## src/rtl/vdb_mem_read_arbiter.sv

```systemverilog
// Round-robin arbiter sharing one burst memory read port among NUM_REQ requesters.
// Optional stall watchdog enabled by defining VDB_ARB_TIMEOUT_EN.
module vdb_mem_read_arbiter #(
    parameter int unsigned NUM_REQ        = 4,
    parameter int unsigned BUS_WIDTH      = 512,
    parameter int unsigned LEN_W          = 8,
    parameter int unsigned TIMEOUT_CYCLES = 1024
) (
    input  logic                              clk,
    input  logic                              rst_n,
    input  logic [NUM_REQ-1:0]                req_valid,
    input  logic [NUM_REQ-1:0][31:0]          req_addr,
    input  logic [NUM_REQ-1:0][LEN_W-1:0]     req_beats,
    output logic [NUM_REQ-1:0]                req_ready,
    output logic [BUS_WIDTH-1:0]              rsp_data,
    output logic [NUM_REQ-1:0]                rsp_valid,
    output logic [NUM_REQ-1:0]                rsp_last,
    output logic                              mem_rd_en,
    output logic [31:0]                       mem_rd_addr,
    input  logic [BUS_WIDTH-1:0]              mem_rd_data,
    input  logic                              mem_rd_valid,
    output logic                              busy,
    output logic [$clog2(NUM_REQ)-1:0]        grant_id,
    output logic                              err_timeout
);

    localparam int unsigned ID_W      = $clog2(NUM_REQ);
    localparam int unsigned ADDR_STEP = BUS_WIDTH / 8;

    typedef enum logic {
        ARB_IDLE,
        ARB_STREAM
    } state_e;

    state_e             state_q;
    logic [ID_W-1:0]    rr_ptr_q;
    logic [ID_W-1:0]    grant_q;
    logic [31:0]        addr_q;
    logic [LEN_W-1:0]   beats_q;
    logic [LEN_W-1:0]   cnt_q;
    logic [NUM_REQ-1:0] req_ready_q;
    logic               rd_en_q;
    logic               busy_q;

    logic               pick_found_d;
    logic [ID_W-1:0]    pick_d;
    int unsigned        idx;
    logic               beat_c;
    logic               last_c;
    logic               timeout_c;
    logic [ID_W-1:0]    next_ptr_c;
    logic [NUM_REQ-1:0] grant_oh_c;

    // First requester at or above rr_ptr, wrapping modulo NUM_REQ.
    always_comb begin
        pick_found_d = 1'b0;
        pick_d       = '0;
        idx          = 0;
        for (int unsigned i = 0; i < NUM_REQ; i++) begin
            idx = 32'(rr_ptr_q) + i;
            if (idx >= NUM_REQ) begin
                idx = idx - NUM_REQ;
            end
            if (!pick_found_d && req_valid[ID_W'(idx)]) begin
                pick_found_d = 1'b1;
                pick_d       = ID_W'(idx);
            end
        end
    end

    assign beat_c     = (state_q == ARB_STREAM) && mem_rd_valid;
    assign last_c     = (cnt_q == beats_q - LEN_W'(1));
    assign next_ptr_c = (32'(grant_q) == NUM_REQ - 1) ? '0 : grant_q + ID_W'(1);
    assign grant_oh_c = NUM_REQ'(1) << grant_q;

    // Beat return path is combinational so requesters see data with no added latency.
    assign rsp_data  = mem_rd_data;
    assign rsp_valid = beat_c ? grant_oh_c : '0;
    assign rsp_last  = (beat_c && last_c) ? grant_oh_c : '0;

`ifdef VDB_ARB_TIMEOUT_EN
    localparam int unsigned STALL_W = $clog2(TIMEOUT_CYCLES + 1);

    logic [STALL_W-1:0] stall_q;
    logic               err_q;

    assign timeout_c = (state_q == ARB_STREAM) && !mem_rd_valid &&
                       (stall_q == STALL_W'(TIMEOUT_CYCLES - 1));

    // Stall watchdog: counts beat-less streaming cycles, cleared while idle or on a beat.
    always_ff @(posedge clk or negedge rst_n) begin
        if (!rst_n) begin
            stall_q <= '0;
            err_q   <= 1'b0;
        end else begin
            err_q <= timeout_c;
            if ((state_q != ARB_STREAM) || mem_rd_valid || timeout_c) begin
                stall_q <= '0;
            end else begin
                stall_q <= stall_q + STALL_W'(1);
            end
        end
    end

    assign err_timeout = err_q;
`else
    assign timeout_c   = 1'b0;
    assign err_timeout = 1'b0;
`endif

    // Arbitration and burst sequencing.
    always_ff @(posedge clk or negedge rst_n) begin
        if (!rst_n) begin
            state_q     <= ARB_IDLE;
            rr_ptr_q    <= '0;
            grant_q     <= '0;
            addr_q      <= '0;
            beats_q     <= '0;
            cnt_q       <= '0;
            req_ready_q <= '0;
            rd_en_q     <= 1'b0;
            busy_q      <= 1'b0;
        end else begin
            req_ready_q <= '0;
            case (state_q)
                ARB_IDLE: begin
                    if (pick_found_d) begin
                        grant_q     <= pick_d;
                        addr_q      <= req_addr[pick_d];
                        beats_q     <= (req_beats[pick_d] == '0) ? LEN_W'(1) : req_beats[pick_d];
                        cnt_q       <= '0;
                        req_ready_q <= NUM_REQ'(1) << pick_d;
                        rd_en_q     <= 1'b1;
                        busy_q      <= 1'b1;
                        state_q     <= ARB_STREAM;
                    end
                end
                ARB_STREAM: begin
                    if (beat_c) begin
                        cnt_q  <= cnt_q + LEN_W'(1);
                        addr_q <= addr_q + 32'(ADDR_STEP);
                    end
                    if ((beat_c && last_c) || timeout_c) begin
                        rd_en_q  <= 1'b0;
                        busy_q   <= 1'b0;
                        rr_ptr_q <= next_ptr_c;
                        state_q  <= ARB_IDLE;
                    end
                end
                default: state_q <= ARB_IDLE;
            endcase
        end
    end

    assign req_ready   = req_ready_q;
    assign mem_rd_en   = rd_en_q;
    assign mem_rd_addr = addr_q;
    assign busy        = busy_q;
    assign grant_id    = grant_q;

endmodule
```

## config.mk

```make
export PLATFORM = ihp-sg13g2
export DESIGN_NAME = vdb_mem_read_arbiter
export DESIGN_NICKNAME = d
export VERILOG_FILES = /design/src/rtl/vdb_mem_read_arbiter.sv
export SDC_FILE = /design/constraint.sdc
export NUM_CORES = 1
export LEC_CHECK = 0
export BUFFER_PORTS_ARGS = -buffer_cell sg13g2_buf_2
export CAP_MARGIN = 20
export CELL_PAD_IN_SITES_DETAIL_PLACEMENT = 0
export CELL_PAD_IN_SITES_GLOBAL_PLACEMENT = 1
export CORE_AREA = 18 18 403 406
export CTS_BUF_LIST = sg13g2_buf_8
export DETAILED_ROUTE_END_ITERATION = 12
export DIE_AREA = 0 0 421 424
export GPL_ROUTABILITY_DRIVEN = 0
export HOLD_SLACK_MARGIN = 0.05
export PLACE_DENSITY_LB_ADDON = 0.1
export SLEW_MARGIN = 40
export SYNTH_ARGS = -nofsm -noshare
export SYNTH_HDL_FRONTEND = slang
export SYNTH_SLANG_ARGS = --single-unit
```

## constraint.sdc

```tcl
create_clock -name clk -period 3 [get_ports clk]
set_input_delay 0.3 -clock clk [delete_from_list [all_inputs] [get_ports clk]]
set_output_delay 0.3 -clock clk [all_outputs]
set_load 0.02 [all_outputs]
```

Word level (Yosys, flattened, before mapping)
Index checks and enable logic that the tools add are counted.
- output and inout port bits: 561
- logic and storage cells: 91
- input port bits: 679
- register bits: 58
- eq/ne operators: 5
- order comparisons: 9
- bitwise operators: 1
- shifts and indexed selects: 2
- reduce and logical (&&, ||, !) cells: 13
- $add $sub $neg: 11
- multiplexer cells: 42
- operators with widths (kind ; number):
    $mux W32 ; 3
    $bmux W32 S2 ; 1
    $pmux W32 S2 ; 1
    $add A32 B7 Y32 const B ; 1
    $mux W8 ; 4
    $mux W2 ; 9
    $bmux W8 S2 ; 1
    $mux W4 ; 4
    $pmux W8 S2 ; 1
    $lt A2 B3 Y1 const B ; 5
    $mux W1 ; 12
    $ge A3 B3 Y1 const B ; 3
    $add A8 B1 Y8 const B ; 1
    $bmux W1 S2 ; 4
    $eq A8 B8 Y1 ; 1
    $logic_not A8 Y1 ; 1
    $reduce_and A2 Y1 ; 4
    $shl A1 B2 Y4 const A ; 2
    $sub A2 B1 Y2 const B ; 4
    $sub A8 B1 Y8 const B ; 1
    $add A2 B2 Y3 const B ; 2
    $logic_and A1 B1 Y1 ; 5
    $ne A2 B1 Y1 const B ; 2
    $pmux W1 S2 ; 2
    other kinds (7) ; 9

Longest topological paths before layout
Gate-level depths: netlist of the first run.
- depth in word-level cells: 18
- depth in mapped cells: 9
- mapped depth without buffers: 6

Least setup slack after synthesis of the first run
No wires, ideal clock.
- kind: register to output
- start point: register beats_q[1]
- end point: output port rsp_last[0]
- setup slack: 1532 ps
- stages on the path, launching flop included: 8
- arrival: 1168 ps
- path buffers: 1
- required time: 2700 ps
- cell sequence: dfrbpq_1 -> buf_1 -> or3_1 -> mux2_1 -> mux2_1 -> or4_1 -> a21o_1 -> nor3_1
- cells in the longest elaborated chain, start to end: 4
- ends and longest elaborated chain (what ; RTL line ; source):
    start, declared ; 39 ; logic [LEN_W-1:0] beats_q;
    start signal, assigned ; 130 ; beats_q <= (req_beats[pick_d] == '0) ? LEN_W'(1) : req_beats[pick_d];
    $sub A8 B1 Y8 ; 72 ; assign last_c = (cnt_q == beats_q - LEN_W'(1));
    $eq A8 B8 Y1 ; 72 ;
    $logic_and A1 B1 Y1 ; 79 ; assign rsp_last = (beat_c && last_c) ? grant_oh_c : '0;
    $mux W4 ; 79 ;
    end, declared ; 17 ; output logic [NUM_REQ-1:0] rsp_last,
No other way between the ends.

Worst setup path in the final report of the first run
- start point: register rr_ptr_q[1]
- end point: register addr_q[27] (netlist: mem_rd_addr[27])
- cells in the longest elaborated chain, start to end: 18
- elaborated cells on any way between the ends: 43
- those cells by class: add/sub: 7; order compare: 4; eq/ne: 1; mux: 24; reduce/logical: 7
- ends and longest elaborated chain (what ; RTL line ; source):
    start, declared ; 36 ; logic [ID_W-1:0] rr_ptr_q;
    start signal, assigned ; 146 ; rr_ptr_q <= next_ptr_c;
    branches (longest 18 deep; another with $add A2 B1 Y3) ; - ;
    end signal, assigned ; 129 ; addr_q <= req_addr[pick_d];
    end signal, assigned ; 141 ; addr_q <= addr_q + 32'(ADDR_STEP);
    end, declared ; 38 ; logic [31:0] addr_q;
Parallel ways; which one is timed is not known. The select of a mux whose other input is x is not followed.
A chain may end at the register's enable or synchronous reset.

==> flow_summary.json, run 1 <==
{
  "status": "complete, but fails checks",
  "seqCellArea_mm2": 0.00284,
  "cts_inserted_buffers": 17,
  "ctsResizeCount": 0,
  "vias_per_cell": 7.78,
  "start_util": 0.0769,
  "grt.total_usage": 0.0587,
  "fp-row-count": 102,
  "clock_latency_ns": 0.24,
  "cts_hold_buf": 0,
  "finClkSkew_ns": 0.00358,
  "synth_comb_area_leader": "buffers and inverters",
  "fp.dieH_um": 424,
  "start_kind": "flop",
  "synth_area_mm2": 0.0114,
  "port-buffer-count": 214,
  "wl_mm": 82.9,
  "grt_pass1_vias": 6094,
  "grt_max_degree": 17,
  "syn_to_final_growth_pct": -12.1,
  "fillCellCount": 11400,
  "critPathKind": "flop to flop",
  "tritoncts": "done",
  "max_freq_mhz": 516,
  "synth.area.mux_share": 0.164,
  "worst_pin_slew_ns": 0.452,
  "htree_levels": 4,
  "multi_input_area_mm2": 0.00428,
  "ir_drop_v": 0.00163,
  "setup_tns_ns": 0,
  "postSynthCellCount": 944,
  "via_count": 5267,
  "first_iter_violations": 218,
  "drt.antenna.violating_nets": 0,
  "rsz0062_at_grt": "false",
  "worst_ep_arrival_time_ns": 2.06,
  "synth_xor_area_frac": 0.0153,
  "die_x_um": 421,
  "dp_cells": 654,
  "fin_util": 0.0676,
  "instances_no_fill": 677,
  "antenna_found_initial": 0,
  "ios": 1240,
  "synth_nets": 1623,
  "overflow": 0,
  "yosys.area_share.simple": 0.120,
  "ys_warn_count": 1,
  "cts_setup_buffers": 0,
  "cp-end-kind": "flop",
  "core_mm2": 0.148,
  "drv_slew": 0,
  "ys_types": 34,
  "n_antenna_cell": 0,
  "p_total_w": 0.00360,
  "post-route-min-period_ns": 1.94,
  "min_path_type": "input pin to async pin",
  "clock-root-buffer": "buf_8",
  "die_area_mm2": 0.179,
  "path_max_fanout": 7,
  "fin_nets": 1352,
  "cts.clk_slew.worst_paths_ns": 0.03,
  "dr.pass1.iters": 6,
  "failed_checks": "max-fanout violations",
  "clock_path_buffers": 2,
  "grt_first_pass_wirelength_mm": 99.3,
  "required_ns": 3.12,
  "synth_area_per_cell_um2": 12.1,
  "setup_ws_ns": 1.06,
  "fanout_violations": 1,
  "p_per_area_mw_per_mm2": 360,
  "drive_gt1_frac": 0.353,
  "maxSlewHeadroom": 0.820,
  "maxCapViolCount": 0,
  "min_period_over_period": 0.646,
  "place_ws_ns": 0.838,
  "report.final.hold_viol_count": 0,
  "synth_top_flop_cell": "dfrbpq_1",
  "clkSinkCount": 58,
  "nWellTaps": 0,
  "hpwlAfterDp_mm": 72.9,
  "setup_viol": 0,
  "leakagePower_nw": 8640,
  "synth_seq_cells": 58,
  "yosysSeqAreaShare": 0.249,
  "synth_compound_area_frac": 0.0762,
  "avgRoutedWirePerCell_um": 122,
  "route.detailed.drc": 0
}
path summary, 6_finish.rpt:
check / from / to / slack [ns] / cells past startpoint
hold / removal: rst_n / mem_rd_addr[7] / 0.31 / 1
hold reg to reg: mem_rd_addr[2] / mem_rd_addr[2] / 0.32 / 1
min in group clk: mem_rd_addr[2] / mem_rd_addr[2] / 0.32 / 1
max in group asynchronous: rst_n / mem_rd_addr[4] / 1.94 / 4
setup reg to reg: rr_ptr_q[1] / mem_rd_addr[27] / 1.06 / 8
setup / recovery: rr_ptr_q[1] / mem_rd_addr[27] / 1.06 / 8
Yosys cell counts (all sizes together) (8+ instances only):
cell    count  area share
a21oi      22       0.018
a221oi     16       0.020
and2       10      0.0080
buf       548        0.36
dfrbpq     58        0.25
inv        34       0.016
mux2       19       0.030
mux4       40        0.13
nand2      26       0.017
nand3      18       0.014
nor2       40       0.025
nor3       12       0.011
o21ai      35       0.028
xnor2       8       0.010
final cells by class:
cell class / count / share of cell area
multi-input cells: 303 / 0.427
flip-flops and latches: 58 / 0.284
repair buffers: 258 / 0.227
clock buffers: 17 / 0.0400
inverters: 34 / 0.0185
clock inverters: 6 / 0.00326
tie cells: 1 / 0.000724
power by group:
group          internal [W]  switching, W
Sequential          0.00134      0.000177
Clock              0.000418      0.000292
Combinational      0.000711      0.000662
routing by layer:
layer | routed length [um] | part of all wire | global-route usage | vias to the layer above
Metal5 | 1600 | 0.019 | 0.00409 | -
Metal4 | 9940 | 0.12 | 0.0328 | 38
Metal3 | 36900 | 0.45 | 0.0945 | 308
Metal2 | 34400 | 0.42 | 0.107 | 2747
Metal1 | - | - | - | 2174
metrics by stage:
| step | area (um^2) | hold WS [ns] |
|---|---|---|
| after floorplan | 11400 | 0.304 |
| after global placement | 9590 | 0.312 |
| after detailed placement | 9590 | 0.313 |
| after CTS | 10000 | 0.302 |
| after global routing | 10000 | 0.297 |
| final | 10000 | 0.310 |
placed cells by master, fill, tap and decap left out, drive strengths merged, types with 8 or more instances in the layout:
| master | Yosys | final |
|---|---|---|
| a21oi | 22 | 22 |
| a221oi | 16 | 16 |
| and2 | 10 | 10 |
| buf | 548 | 275 |
| dfrbpq | 58 | 58 |
| inv | 34 | 40 |
| mux2 | 19 | 19 |
| mux4 | 40 | 40 |
| nand2 | 26 | 26 |
| nand3 | 18 | 18 |
| nor2 | 40 | 40 |
| nor3 | 12 | 12 |
| o21ai | 35 | 35 |
| xnor2 | 8 | 8 |
worst max-delay path: stages (launching register included):
cell and delay, ns:
dfrbpq_1 0.24, nor2_1 0.08, a221oi_1 0.14, nand3_1 0.41, buf_2 0.24, buf_1 0.27, mux4_1 0.29, o21ai_1 0.07
a21oi_1 0.08
registers in the layout, summed over array words and instances (netlist names):
name and count:
state_q 1, mem_rd_en 1, beats_q 8, rr_ptr_q 2
req_ready 4, grant_id 2, mem_rd_addr 32, cnt_q 8
logic make-up (layout without fill, tap and decap cells):
| group | after synthesis | in the layout |
|---|---|---|
| buffers and inverters | 582 | 315 |
| and+or+nand+nor | 149 | 149 |
| AOI/OAI and AO/OA | 83 | 83 |
| muxes | 59 | 59 |
| DFF | 58 | 58 |
| xor gates and xnor gates | 12 | 12 |
| other | 1 | 1 |
No activity file was read; power rests on OpenSTA's default activity.
==> inputs of run 2 (changes only) <==
ABC_AREA = 1   (was unset)
CORE_AREA = 18 18 405 408   (was 18 18 403 406)
DIE_AREA = 0 0 423 426   (was 0 0 421 424)
clock period = 1.8 ns   (was 3 ns; I/O delays follow)
==> flow_summary.json, run 2 <==
{
  "max_stage_delay_ns": 0.20,
  "min_period_over_period": 1.10,
  "yosys.area.top_type": "buf_1",
  "worst_path_max_delay_cell": "dfrbpq_2",
  "fp.dieH_um": 426,
  "drv_slew": 0,
  "clock_latency_ns": 0.25,
  "cts_hold_buf": 0,
  "path_max_fanout": 8,
  "grt_first_pass_wirelength_mm": 86.2,
  "crit_top_cell": "o21ai_1",
  "cts.clk_slew.worst_paths_ns": 0.03,
  "avgRoutedWirePerCell_um": 71.4,
  "vias_per_cell": 6.38,
  "finClkSkew_ns": 0.0133,
  "postSynthCellCount": 1087,
  "grt_max_degree": 17,
  "holdCritStartpoint": "req_addr[67]",
  "setup_viol": 37,
  "post-route-min-period_ns": 1.98,
  "synth_area_per_cell_um2": 10.2,
  "rrSetupSlack_ns": -0.18,
  "yosysMostFrequentCell": "buf_1",
  "maxCapViolCount": 0,
  "synth_top_area_frac": 0.358,
  "route.detailed.drc": 0,
  "worst_ep_arrival_time_ns": 2.10,
  "maxSlewHeadroom": 0.888,
  "n_antenna_cell": 0,
  "grt.total_usage": 0.0478,
  "syn_to_final_growth_pct": 10.7,
  "p_total_w": 0.0114,
  "synth_area_mm2": 0.0111,
  "fp-row-count": 102,
  "yosysSeqAreaShare": 0.257,
  "ir_drop_v": 0.0155,
  "worst_pin_slew_ns": 0.280,
  "clock_path_buffers": 2,
  "synth_nets": 1766,
  "cp-end-kind": "flop",
  "start_util": 0.0742,
  "clock-root-buffer": "buf_8",
  "fin_nets": 1635,
  "clkSinkCount": 58,
  "path_cells": "buf_8, o21ai_1, nand2_1, o21ai_1, buf_2, nor2_2, nand2_2, nand2_2, a21oi_2, buf_2, nor2_2, buf_8, buf_2, buf_8, buf_16, a22oi_1, nand3_1, o21ai_1, o21ai_1",
  "nWellTaps": 0,
  "ys_types": 29,
  "final_common_cell": "buf_2",
  "ys_warn_count": 1,
  "first_iter_violations": 202,
  "synth_seq_cells": 58,
  "max_freq_mhz": 506,
  "critPathKind": "flop to flop",
  "port-buffer-count": 214,
  "fanout_violations": 1,
  "drt.antenna.violating_nets": 0,
  "die_x_um": 423,
  "htree_levels": 4,
  "start_kind": "flop",
  "reg2reg_depth": 19,
  "antenna_found_initial": 0,
  "status": "complete, but fails checks",
  "r2r_start": "rr_ptr_q[0]",
  "layout_common_cells": "242 x buf_2, 107 x buf_1, 66 x nand2_1",
  "ios": 1240,
  "hpwlAfterDp_mm": 58.4,
  "synth_common_cells": "545 x buf_1, 99 x nand2_1, 65 x inv_1",
  "drive_gt1_frac": 0.417,
  "overflow": 0,
  "min_to": "mem_rd_addr[3]",
  "whs_path_depth": 3,
  "synth_top_flop_cell": "dfrbpq_1",
  "min_path_type": "input pin to flop",
  "dr.pass1.iters": 4,
  "rsz0062_at_grt": "true",
  "tritoncts": "done",
  "place_ws_ns": -0.317,
  "largest_reg_flops": 32,
  "die_area_mm2": 0.180,
  "worstReg2RegEnd": "mem_rd_addr[17]",
  "wl_mm": 68.6,
  "via_count": 6129,
  "leakagePower_nw": 8560,
  "cts_inserted_buffers": 17,
  "core_mm2": 0.149,
  "setup_ws_ns": -0.175,
  "grt_pass1_vias": 7017,
  "cp_top_family": "buffers and inverters",
  "synth.area.top_cells": "buf_1 36%, dfrbpq_1 26%, nand2_1 6.5%, o21ai_1 4.5%, a22oi_1 4.2%",
  "p_per_area_mw_per_mm2": 930,
  "report.final.hold_viol_count": 0,
  "worst-path-buf-inv": 7,
  "required_ns": 1.92,
  "failed_checks": "max-fanout violations, negative setup slack"
}
run 2: through the flow:
step                      cells  utilization  area [um^2]  setup TNS (ns)  hold WS [ns]
after floorplan            1087            -        11100          -0.307         0.273
after global placement      894       0.0705        10500           -7.33         0.295
after detailed placement    894       0.0705        10500           -6.90         0.294
after CTS                   942       0.0787        11700           -2.61         0.116
after global routing        960       0.0821        12200          -12.29        0.0894
final                       960       0.0821        12200           -3.46         0.136
run 2: timing repair:
| action | in CTS | in global routing |
|---|---|---|
| pin swaps | 43 | 46 |
| resized for setup | 95 | 56 |
| setup buffers | 34 | 23 |
| endpoints found under the hold margin | 0 | 0 |
| setup endpoints to repair | 44 | 48 |
run 2: how the worst max path moves through the flow:
stage	from	end	slack, ns	cells after the start
after floorplan	mem_rd_addr[6]	mem_rd_addr[31]	-0.10	12
after global placement	rr_ptr_q[0]	mem_rd_addr[22]	-0.29	18
after detailed placement	rr_ptr_q[0]	mem_rd_addr[22]	-0.32	17
after CTS	mem_rd_addr[8]	mem_rd_addr[29]	-0.19	18
after global routing	rr_ptr_q[0]	mem_rd_addr[17]	-0.40	19
final	rr_ptr_q[0]	mem_rd_addr[17]	-0.18	19
run 2: cell families (layout without fill, tap and decap cells):
kind of cell,count (synthesis),after routing,synth area share
buffers and inverters,612,485,0.392
multiplexers,2,2,0.00328
AO/OA/AOI/OAI,165,165,0.151
XOR/XNOR,17,17,0.0223
other,1,1,0.000656
AND/OR/NAND/NOR,232,232,0.174
flip-flops,58,58,0.257
run 2: final cells by class:
type | count | area [um^2]
Clock buffer | 17 | 401
Tie cell | 1 | 7.26
Multi-Input combinational cell | 416 | 4160
Clock inverter | 6 | 32.7
Fill cell | 11600 | 137000
Timing Repair Buffer | 397 | 4410
Inverter | 65 | 377
Sequential cell | 58 | 2850
run 2: report_power, final:
part | internal, W | switching, W
clock | 0.000697 | 0.000494
sequential | 0.00247 | 0.000302
combinational | 0.00376 | 0.00365
total | 0.00692 | 0.00444
run 2: worst register-to-register path: cells and delay by family, from the launching register on:
family,cells,stage delay [ns]
AO/OA/AOI/OAI,6,0.60
buffers and inverters,7,0.65
flip-flops,1,0.20
AND/OR/NAND/NOR,6,0.43
run 2: metal layers:
| layer | up-vias | share of wire | routed length, um | global-route usage |
|---|---|---|---|---|
| Metal2 | 2960 | 0.40 | 27300 | 0.0828 |
| Metal1 | 2791 | - | - | - |
| Metal5 | - | 0.0097 | 663 | 0.00162 |
| Metal3 | 352 | 0.45 | 30800 | 0.0780 |
| Metal4 | 26 | 0.14 | 9770 | 0.0315 |
